==> config.mk <==
export PLATFORM = ihp-sg13g2
export DESIGN_NAME = universal_reg
export DESIGN_NICKNAME = d
export VERILOG_FILES = /design/src/rtl/universal_reg.sv
export SDC_FILE = /design/constraint.sdc
export NUM_CORES = 1
export LEC_CHECK = 0
export BUFFER_PORTS_ARGS = -buffer_cell sg13g2_buf_2
export CAP_MARGIN = 20
export CELL_PAD_IN_SITES_DETAIL_PLACEMENT = 0
export CELL_PAD_IN_SITES_GLOBAL_PLACEMENT = 2
export CORE_MARGIN = 17
export CORE_UTILIZATION = 32
export CTS_CLUSTER_DIAMETER = 100
export DETAILED_ROUTE_END_ITERATION = 12
export MAX_ROUTING_LAYER = Metal4
export PLACE_DENSITY = 0.81
export SETUP_SLACK_MARGIN = 0.02
export SLEW_MARGIN = 15
export SYNTH_ARGS = -nofsm -noshare
export SYNTH_HDL_FRONTEND = slang
export SYNTH_SLANG_ARGS = --single-unit
==> constraint.sdc <==
create_clock -name clk -period 1.4 [get_ports clk]
set_clock_uncertainty 0.05 [all_clocks]
set_input_delay 0.21 -clock clk [delete_from_list [all_inputs] [get_ports clk]]
set_output_delay 0.21 -clock clk [all_outputs]
set_load 0.005 [all_outputs]
==> src/rtl/universal_reg.sv <==
// -----------------------------------------------------------------------------
// universal_reg
//   General-purpose WIDTH-bit register with synchronous clear/preset and a
//   mode-selected operation: hold, parallel load, shift left/right with serial
//   fill, rotate left/right, and modulo increment/decrement with a one-cycle
//   wrap-around flag.
//
// Ports
//   clk    : clock, all state changes on the rising edge
//   rst_n  : asynchronous active-low reset (q <= RST_VAL, wrap <= 0)
//   clr    : synchronous clear, highest priority
//   pst    : synchronous preset to PST_VAL, below clr
//   ena    : enables the operation selected by mode
//   mode   : 000 hold, 001 load, 010 shl, 011 shr, 100 rol, 101 ror,
//            110 inc, 111 dec
//   d      : parallel load data
//   sin_l  : serial bit entering the MSB on shift right
//   sin_r  : serial bit entering the LSB on shift left
//   q      : registered contents
//   wrap   : registered, high for one cycle after an inc/dec wrap-around
//   zero   : combinational, high when q == 0
// -----------------------------------------------------------------------------
module universal_reg #(
    parameter int unsigned      WIDTH   = 8,
    parameter logic [WIDTH-1:0] RST_VAL = '0,
    parameter logic [WIDTH-1:0] PST_VAL = '1
) (
    input  logic             clk,
    input  logic             rst_n,
    input  logic             clr,
    input  logic             pst,
    input  logic             ena,
    input  logic [2:0]       mode,
    input  logic [WIDTH-1:0] d,
    input  logic             sin_l,
    input  logic             sin_r,
    output logic [WIDTH-1:0] q,
    output logic             wrap,
    output logic             zero
);

    localparam logic [2:0] MODE_HOLD = 3'b000;
    localparam logic [2:0] MODE_LOAD = 3'b001;
    localparam logic [2:0] MODE_SHL  = 3'b010;
    localparam logic [2:0] MODE_SHR  = 3'b011;
    localparam logic [2:0] MODE_ROL  = 3'b100;
    localparam logic [2:0] MODE_ROR  = 3'b101;
    localparam logic [2:0] MODE_INC  = 3'b110;
    localparam logic [2:0] MODE_DEC  = 3'b111;

    localparam logic [WIDTH-1:0] ONE = WIDTH'(1);

    logic [WIDTH-1:0] q_p0;
    logic             wrap_p0;
    logic [WIDTH-1:0] q_p1;
    logic             wrap_p1;

    // ---- stage 0: next-state selection from current contents and controls ----
    // wrap_p0 defaults low so every non-wrapping edge (clr, pst, hold, other
    // modes) clears the flag, making it a single-cycle pulse.
    always_comb begin
        q_p0    = q_p1;
        wrap_p0 = 1'b0;
        if (clr) begin
            q_p0 = '0;
        end else if (pst) begin
            q_p0 = PST_VAL;
        end else if (ena) begin
            case (mode)
                MODE_HOLD: q_p0 = q_p1;
                MODE_LOAD: q_p0 = d;
                MODE_SHL:  q_p0 = {q_p1[WIDTH-2:0], sin_r};
                MODE_SHR:  q_p0 = {sin_l, q_p1[WIDTH-1:1]};
                MODE_ROL:  q_p0 = {q_p1[WIDTH-2:0], q_p1[WIDTH-1]};
                MODE_ROR:  q_p0 = {q_p1[0], q_p1[WIDTH-1:1]};
                MODE_INC: begin
                    q_p0    = q_p1 + ONE;
                    wrap_p0 = &q_p1;
                end
                MODE_DEC: begin
                    q_p0    = q_p1 - ONE;
                    wrap_p0 = ~|q_p1;
                end
                default:   q_p0 = q_p1;
            endcase
        end
    end

    // ---- stage 1: register ----
    always_ff @(posedge clk or negedge rst_n) begin
        if (!rst_n) begin
            q_p1    <= RST_VAL;
            wrap_p1 <= 1'b0;
        end else begin
            q_p1    <= q_p0;
            wrap_p1 <= wrap_p0;
        end
    end

    assign q    = q_p1;
    assign wrap = wrap_p1;
    assign zero = (q_p1 == '0);

endmodule
==> summary.txt, run 1 <==
Outcome
  • Status: completed

Drt
  • Final ANT Viol Nets: 0
  • Vias per cell: 6.64
  • Post-route DRC violation count: 0
  • Pre-antenna DRT Iters: 4
  • Routed wl Metal4: 88 um
  • Routed WL: 4480 um
  • DRT Metal2 WL: 2250 um
  • Routed length per placed instance: 25.5 um
  • WL Metal3: 2150 um
  • DRT iter0 DRCs: 153
  • Vias: 1169

Final layout
  • Area growth syn-to-layout: 17.1%
  • Commonest non-fill, non-tap cell in the layout: buf_2
  • Nets: 195
  • # fillers: 363
  • Share of layout cells above drive strength 1: 19.3%
  • Antenna Cells: 0
  • Post-layout instance area: 0.00207 mm2
  • Most frequent cells in the layout: buf_2, buf_1, nand2_1, a22oi_1
  • Post-layout util: 38.9%

Worst setup path
  • Worst R2R Setup Slack: 0.22 ns
  • Crit Path Max Fanout: 7
  • Crit Path Class: flip-flop to output port
  • CP max stage cell: dfrbpq_1
  • CP Cell Sequence: nor3_1 -> nor2b_1 -> and3_1 -> buf_2
  • CP Capture Type: output port
  • Startpoint types: flip-flop
  • Worst path max stage delay: around 0.24 ns
  • Critical Path AT: 0.96 ns
  • Critical Path RT: roughly 1.1 ns

Synthesis
  • Synth cell types: 29
  • Seq cells post-synth: 9
  • Syn Nets: 155
  • Synth warnings: 1
  • Syn avg cell area: 12.9 um2
  • Sequential area share after synthesis: 25.0%
  • Synthesized area: 0.00177 mm2
  • Cells after Synth: 137

Placement
  • Area after DPL: between 0.002 and 0.0025 mm2
  • Setup slack at placement: 0.124 ns
  • RePlAce Congestion: 0.619
  • Hpwl dp: approximately 3700 um
  • Port Buf Inserts: 27

Clock network
  • Root buf cell: buf_4
  • Skew-Pair Late Insertion Delay: 0.17 ns
  • Post_cts resized: 0
  • Number of buffers created by CTS: 3
  • Clk buf depth: 2
  • Postcts setup bufs: 0
  • TritonCTS clock tree: built
  • Hold buffer count at CTS: 0
  • Clock Sink Count: 9
  • Htree depth: 1
  • Clock slew at reported path FFs: around 0.040 ns

Power
  • Pwr per Cell Area: about 380 mW/mm2
  • Leak pwr: 208 nW
  • Peak supply drop: between 0.0015 and 0.002 V

Timing
  • Final Hold Fails: 0
  • Pins over their fanout limit: 0
  • Slew Viols, Final: 0
  • Worst-margin pin slew: 0.347 ns
  • FMAX: 817 MHz
  • Slew HR: between 80% and 90%
  • Post-route setup TNS: 0 ns
  • Setup-failing EPs final: 0
  • RSZ-0062 raised after global routing: no
  • WHS: approximately 0.19 ns
  • Crit path time final: 1.22 ns
  • Crit share post-route: 87.5%
  • Worst Setup Slack, final: 0.175 ns

Die
  • Die width: 108 um
  • Initial Util: about a third
  • Io pins: 28
  • Floorplan row count: 19
  • Die footprint: 0.0117 mm2
  • N_taps: 0
  • Core box area: 0.00531 mm2
  • Die height: about 110 um

Global route
  • Total gr overflow: 0
  • Largest net degree at the start of global routing: 9
  • First-pass GRT wire length: 7210 um
  • Vias in the first global route: ~1200
  • Tot GR Track Use: 7.45%
  • Initial antenna violation count: 0

Hold path
  • Hold WC Path Type: primary input to asynchronous set/reset pin

Flow run
  • Max-Cap Viols: 0
[worst max-delay path: cells and delay by family, from the launching register on]
family | cells | cell delay, ns
flip-flops | 1 | 0.24
AND/OR/NAND/NOR | 3 | 0.49
buffers and inverters | 1 | 0.08
[path summary, 6_finish.rpt]
kind,depth (start not counted),start,endpoint
worst max-delay path,4,q[4]$_DFFE_PN0P_,zero
worst min-delay path,1,rst_n,q[1]$_DFFE_PN0P_
worst max register to register,6,q[1]$_DFFE_PN0P_,q[2]$_DFFE_PN0P_
worst min register to register,2,q[1]$_DFFE_PN0P_,q[1]$_DFFE_PN0P_
max in group asynchronous,2,rst_n,q[3]$_DFFE_PN0P_
min in group clk,3,ena,wrap$_DFF_PN0_
[logic make-up (layout without fill, tap and decap cells)]
| logic type | Yosys count | in the layout | share of synthesized area (%) |
|---|---|---|---|
| buffers and inverters | 15 | 54 | 8.53 |
| AND/OR/NAND/NOR | 65 | 65 | 34.9 |
| multiplexers | 4 | 4 | 4.11 |
| flip-flops | 9 | 9 | 25.0 |
| AO/OA/AOI/OAI | 41 | 41 | 25.1 |
| XOR/XNOR | 3 | 3 | 2.47 |
[power breakdown]
part,internal (mW),total [mW],switching (mW)
sequential,0.381,0.409,0.0277
clock,0.0806,0.138,0.0572
combinational,0.106,0.241,0.135
[area by class of cell]
| class | count | area, um2 | share of cell area (%) |
|---|---|---|---|
| flip-flops and latches | 9 | 441 | 21.3 |
| clock buffers | 3 | 43.5 | 2.11 |
| repair buffers | 43 | 361 | 17.5 |
| multi-input cells | 113 | 1170 | 56.8 |
| clock inverters | 1 | 5.44 | 0.263 |
| inverters | 7 | 41.7 | 2.02 |
[Yosys cell counts]
cell / count / share of area, %
and3_1: 1 / 0.72
nand3_1: 5 / 2.6
a221oi_1: 4 / 3.3
xnor2_1: 1 / 0.82
o21ai_1: 10 / 5.1
a21oi_1: 7 / 3.6
nor2_2: 2 / 1.2
nor2_1: 7 / 2.9
or2_1: 4 / 2.1
nand4_1: 10 / 6.2
a21o_1: 7 / 5.0
dfrbpq_1: 9 / 25
xor2_1: 2 / 1.6
nor3_1: 4 / 2.1
buf_4: 1 / 0.82
or3_1: 1 / 0.72
nand2_1: 13 / 5.3
inv_2: 2 / 0.82
mux2_1: 4 / 4.1
buf_2: 3 / 1.5
or4_1: 4 / 3.3
buf_1: 3 / 1.2
nand3b_1: 3 / 2.2
nand2b_1: 1 / 0.51
inv_1: 5 / 1.5
a22oi_1: 13 / 8.0
and2_1: 7 / 3.6
buf_16: 1 / 2.6
nor2b_1: 3 / 1.5
[sequential cells by signal, summed over array words and instances (netlist names)]
signal,cells
q,8
wrap,1
[through the flow]
step	cells	total power, mW
2_1_floorplan	137	0.558
6_report	176	0.788
4_1_cts	176	0.791
3_5_place_dp	172	0.652
3_3_place_gp	172	0.653
5_1_grt	176	0.835
[per-layer routing]
layer	vias up	GRT usage [%]	share of wire, %
Metal2	548	13.4	50
Metal1	598	-	-
Metal5	-	-	0
Metal3	23	8.54	48
Metal4	0	0	2.0
Note: power is estimated with default switching activity, not from simulation.
==> run 2, diff against run 1 <==
- ABC_AREA: default -> 1
- CORE_UTILIZATION: 32 -> 31
- PLACE_DENSITY: 0.81 -> 0.83
==> run 2 against run 1 <==
  * Sequential power down 3%
  * Sequential share of layout area down 1.7 points
  * Critical path depth up 11
  * Combinational power up 24%
  * Utilization up 3.1 points
  * Fmax down 3.2%
  * Non-clock buffer count up 13
==> summary.txt, run 2 <==
Die
  • Die height: about 110 um
  • Floorplan row count: 19
  • Die footprint: 0.0118 mm2
  • Initial Util: 32.5%
  • Core box area: approximately 0.0053 mm2
  • Die width: between 100 and 150 um
  • N_taps: 0
  • Io pins: 28

Placement
  • Hpwl dp: approximately 4000 um
  • RePlAce Congestion: 0.635
  • Port Buf Inserts: 27

Synthesis
  • Synth area leader: dfrbpq_1
  • Top post-synthesis cells by count: nand2_1, inv_1, nand3_1
  • Synthesized area: 0.00174 mm2
  • Synth top area share: 25.4%
  • Syn Nets: between 150 and 200
  • Cells after Synth: 154
  • Sequential area share after synthesis: 25.4%
  • Top cells by area, synth: dfrbpq_1, nand2_1, nand3_1, inv_1, o21ai_1
  • Synth cell types: 26
  • Seq cells post-synth: 9
  • Syn avg cell area: 11.3 um2
  • Dominant synthesized flop cell: dfrbpq_1
  • Synth warnings: 1
  • Most common cell in the netlist: nand2_1

Drt
  • Final ANT Viol Nets: 0
  • Routed length per placed instance: about 22 um
  • DRT iter0 DRCs: 103
  • Routed WL: 4660 um
  • Vias per cell: 5.54
  • Post-route DRC violation count: 0
  • Pre-antenna DRT Iters: 4
  • Vias: 1180

Power
  • Peak supply drop: 0.00156 V
  • Pwr per Cell Area: roughly 370 mW/mm2
  • Leak pwr: about 200 nW
  • Tot Pwr: 0.835 mW

Global route
  • Initial antenna violation count: 0
  • First-pass GRT wire length: 7620 um
  • Largest net degree at the start of global routing: 9
  • Vias in the first global route: 1243
  • Tot GR Track Use: 7.83%
  • Total gr overflow: 0

Worst setup path
  • CP Cell Sequence: buf_2 -> buf_1 -> nor2_2 -> nor2_2 -> nor3_2 -> nor2_2 -> nor2_2 -> nand3_1 -> nand2_1 -> nand2_1 -> nand2_1 -> nand2_1 -> nand2_1 -> nand2_1 -> nand2_1
  • Startpoint types: primary input
  • CP max stage cell: nor3_2
  • Most frequent CP cell: nand2_1
  • CP Capture Type: flip-flop
  • Critical Path AT: 1.26 ns
  • Crit Path Class: primary input to flip-flop
  • Crit Path Max Fanout: 3
  • Worst path max stage delay: between 0.1 and 0.15 ns
  • Critical Path RT: 1.40 ns
  • Worst R2R Setup Slack: 0.14 ns
  • Reg2Reg Depth: 13

Outcome
  • Status: completed

Clock network
  • Clk buf depth: 2
  • Root buf cell: buf_4
  • Clock slew at reported path FFs: 0.04 ns
  • Number of buffers created by CTS: 3
  • Skew-Pair Late Insertion Delay: 0.16 ns
  • Clock Sink Count: 9
  • Hold buffer count at CTS: 0
  • Htree depth: 1
  • TritonCTS clock tree: built

Final layout
  • Area growth syn-to-layout: 29.3%
  • Nets: 232
  • Antenna Cells: 0
  • Commonest non-fill, non-tap cell in the layout: nand2_1
  • Most frequent cells in the layout: nand2_1, buf_1, buf_2, inv_1, nand3_1
  • Share of layout cells above drive strength 1: between 20% and 30%
  • Largest registers: q (8), wrap (1)
  • Max reg flops: 8
  • Most flops, register: q

Timing
  • Pins over their fanout limit: 0
  • Worst-margin pin slew: 0.257 ns
  • WHS: 0.158 ns
  • Slew Viols, Final: 0
  • Setup-failing EPs final: 0
  • Crit path time final: 1.27 ns
  • Crit share post-route: 90.4%
  • Slew HR: 89.8%
  • FMAX: 790 MHz
  • RSZ-0062 raised after global routing: yes
  • Final Hold Fails: 0

Hold path
  • Hold Path Depth: 3
  • Hold WC Path Type: primary input to flip-flop

Flow run
  • Max-Cap Viols: 0
-- run 2: cell count changes after synthesis, sizes merged, moves of 4 or more --
cell,before,now
a21o,7,1
a22oi,13,6
and2,7,1
buf,8,1
inv,7,19
mux2,4,0
nand2,13,46
nand3,5,16
nand4,10,3
nor3,4,8
or2,4,0
or4,4,0
xnor2,1,5
-- run 2: path summary, 6_finish.rpt --
| path | from | end |
|---|---|---|
| max | mode[0] | q[6]$_DFFE_PN0P_ |
| min | ena | wrap$_DFF_PN0_ |
| max reg2reg | q[1]$_DFFE_PN0P_ | q[6]$_DFFE_PN0P_ |
| min reg2reg | q[7]$_DFFE_PN0P_ | q[7]$_DFFE_PN0P_ |
| max in group asynchronous | rst_n | q[1]$_DFFE_PN0P_ |
| min in group asynchronous | rst_n | q[5]$_DFFE_PN0P_ |
-- run 2: final cells by class --
cell class,count,area [um2]
inverters,19,111
multi-input cells,125,1170
flip-flops and latches,9,441
fillers,367,3100
clock buffers,3,43.5
repair buffers,56,472
clock inverters,1,5.44
-- run 2: per-stage QoR --
| step | setup slack (ns) | instance area, um2 | TNS, ns | cells | util [%] |
|---|---|---|---|---|---|
| 3_5_place_dp | -0.0252 | 2160 | -0.0298 | 206 | 40.5 |
| 6_report | 0.135 | 2240 | 0 | 213 | 42.0 |
| 3_3_place_gp | -0.00395 | 2160 | -0.00395 | 206 | 40.5 |
| 2_1_floorplan | 0.166 | 1740 | 0 | 154 | - |
| 4_1_cts | 0.102 | 2210 | 0 | 210 | 41.4 |
| 5_1_grt | 0.0162 | 2240 | 0 | 213 | 42.0 |
-- run 2: cell families after synthesis --
| kind of cell | Yosys count | synth area share, % |
|---|---|---|
| buffers and inverters | 20 | 7.73 |
| AO/OA/AOI/OAI | 25 | 14.5 |
| AND/OR/NAND/NOR | 94 | 47.3 |
| XOR/XNOR | 6 | 5.02 |
| flip-flops | 9 | 25.4 |
-- run 2: critical path, delay by kind of cell --
family                 cells  cell delay (ns)
buffers and inverters      2             0.16
and+or+nand+nor           13             0.91
-- run 2: report_power, final --
part | switching, mW | internal, mW | total (mW)
clock | 0.0566 | 0.0806 | 0.137
sequential | 0.0198 | 0.378 | 0.397
combinational | 0.171 | 0.129 | 0.300
-- run 2: layer usage --
metal / wire length (um) / track usage [%]
Metal5: 0 / -
Metal4: 144 / 0.325
Metal3: 2050 / 8.65
Metal2: 2460 / 14.2
-- run 2: timing repair --
| item | CTS | global route |
|---|---|---|
| gates resized for setup | 0 | 2 |
| setup endpoints to repair | 0 | 2 |
| setup buffers | 0 | 3 |
==> run 3, diff against run 2 <==
- REMOVE_ABC_BUFFERS: default -> 1
==> run 3 against run 2 <==
  * First-iteration DRC count down 5.8%
  * Cell count rose by 9.4%
  * Sequential share of layout area decreased by 2.4 points
  * Clock power is essentially flat
  * Setup slack worse by 0.056 ns
  * Fmax fell by 4.3%
  * Worst hold slack worse by 0.0034 ns
  * Die area stayed put
  * Via count up 11%
  * Global-route usage rose by 0.18 points
  * Non-clock buffer count rose by 20
  * Total power rose by 5.7%
  * Highest routed layer unchanged
==> summary.txt, run 3 (synthesis results as in run 2) <==
Clock network
  • Skew-Pair Late Insertion Delay: between 0.15 and 0.2 ns
  • TritonCTS clock tree: built
  • Clock slew at reported path FFs: 0.04 ns
  • Root buf cell: buf_4
  • Clk buf depth: 2
  • Number of buffers created by CTS: 3
  • Clock Sink Count: 9
  • Htree depth: 1

Timing
  • Worst-margin pin slew: 0.285 ns
  • Worst Setup Slack, final: 0.0784 ns
  • Slew HR: 88.6%
  • RSZ-0062 raised after global routing: yes
  • Crit share post-route: 94.4%
  • FMAX: ~760 MHz
  • Crit path time final: 1.32 ns
  • Pins over their fanout limit: 0
  • Setup-failing EPs final: 0
  • Slew Viols, Final: 0
  • Final Hold Fails: 0

Worst setup path
  • Crit Reg-Reg Endpoint: q[7]$_DFFE_PN0P_
  • Crit Path Class: primary input to flip-flop
  • Reg2Reg Depth: 12
  • Worst setup path end: q[7]$_DFFE_PN0P_
  • Critical Path RT: 1.40 ns
  • Startpoint types: primary input
  • Crit path launch: mode[0]
  • CP Capture Type: flip-flop
  • Worst R2R Setup Slack: 0.12 ns
  • Worst R2R Start: q[4]$_DFFE_PN0P_
  • Crit Path Max Fanout: 4
  • Critical Path AT: about 1.3 ns

Drt
  • Vias per cell: 5.61
  • Vias: 1307
  • Routed wl Metal4: 246 um
  • WL Metal3: ~2200 um
  • Final ANT Viol Nets: 0
  • Routed length per placed instance: roughly 22 um
  • DRT Metal2 WL: 2630 um
  • Post-route DRC violation count: 0
  • DRT iter0 DRCs: 97
  • Routed WL: 5120 um
  • Pre-antenna DRT Iters: 4

Die
  • Io pins: 28
  • N_taps: 0
  • Die height: 109 um
  • Core box area: 0.00534 mm2
  • Die footprint: 0.0118 mm2
  • Initial Util: between 30% and 40%
  • Die width: 109 um
  • Floorplan row count: 19

Final layout
  • Most flops, register: q
  • Nets: 252
  • Max reg flops: 8
  • Antenna Cells: 0
  • Share of layout cells above drive strength 1: 23.6%
  • Layout Cells excl Fill: ~230
  • Commonest non-fill, non-tap cell in the layout: buf_1
  • Post-layout util: between 40 and 50%
  • Area growth syn-to-layout: 47.3%
  • Most frequent cells in the layout: buf_1, nand2_1, buf_2, inv_1, nand3_1
  • Largest registers: q (8), wrap (1)

Global route
  • Initial antenna violation count: 0
  • Vias in the first global route: about 1200
  • Largest net degree at the start of global routing: 9
  • First-pass GRT wire length: 7780 um
  • Tot GR Track Use: about 8%
  • Total gr overflow: 0

Power
  • Pwr per Cell Area: 345 mW/mm2
  • Comb pwr share: 39.1%
  • Sw Pwr: 0.260 mW
  • Leak pwr: 185 nW
  • Clk pwr share: 15.5%
  • P_int: 0.622 mW
  • Peak supply drop: 0.00253 V
  • Flop pwr share: 45.4%
  • Tot Pwr: 0.882 mW
  • Sw Share: 29.4%

Placement
  • Placed cell count: 210
  • Hpwl dp: 4040 um
  • Setup slack at placement: -0.0917 ns
  • Port Buf Inserts: 27
  • RePlAce Congestion: around 0.63

Outcome
  • Status: completed

Hold path
  • Hold WC Path Type: primary input to flip-flop
  • Worst min-delay path startpoint: ena

Flow run
  • Max-Cap Viols: 0
run 3: repair_timing:
item | in CTS | in global routing
setup buffers | 0 | 19
endpoints found under the setup margin | 0 | 5
gates resized for setup | 0 | 19
hold buffers | 0 | 0
run 3: power groups by stage:
stage,combinational [mW],sequential [mW],clock [mW]
finish,0.345,0.400,0.137
global route,0.385,0.403,0.153
CTS,0.297,0.400,0.141
detailed placement,0.295,0.404,0
global placement,0.294,0.404,0
floorplan,0.167,0.403,0
run 3: through the flow:
stage	hold slack (ns)	TNS (ns)	area, um2
2_1_floorplan	0.250	-0.00714	1710
3_3_place_gp	0.330	-0.150	2180
3_5_place_dp	0.328	-0.340	2180
4_1_cts	0.153	0	2230
5_1_grt	0.158	-0.0699	2560
6_report	0.154	0	2560
run 3: area by class of cell:
type / instances / area, um2
Timing Repair Buffer: 76 / 784
Sequential cell: 9 / 441
Clock inverter: 1 / 5.44
Multi-Input combinational cell: 125 / 1170
Inverter: 19 / 112
Clock buffer: 3 / 43.5
Fill cell: 349 / 2790
run 3: critical path: stages:
cell and delay, ns:
buf_2 0.07, inv_4 0.02, nand3_1 0.07, buf_4 0.10, buf_1 0.07, xnor2_1 0.13
nand2_2 0.10, nor3_2 0.11, nand2_1 0.07, nand2_1 0.06, nand2_2 0.06, nand2b_2 0.03
nand3_1 0.08, nand2_1 0.05, nand2_1 0.05, nand2_1 0.04
run 3: how the worst min path moves through the flow:
stage,endpoint,slack [ns],cells past startpoint
floorplan,wrap$_DFF_PN0_,0.25,2
global placement,wrap$_DFF_PN0_,0.33,3
detailed placement,wrap$_DFF_PN0_,0.33,3
CTS,wrap$_DFF_PN0_,0.15,3
global route,wrap$_DFF_PN0_,0.16,3
finish,wrap$_DFF_PN0_,0.15,3
run 3: per-layer routing:
layer	GRT usage, %	up-vias	part of all wire [%]
Metal2	15.0	588	51
Metal3	8.77	37	44
Metal4	0	0	4.8
Metal5	-	-	0
Metal1	-	682	-
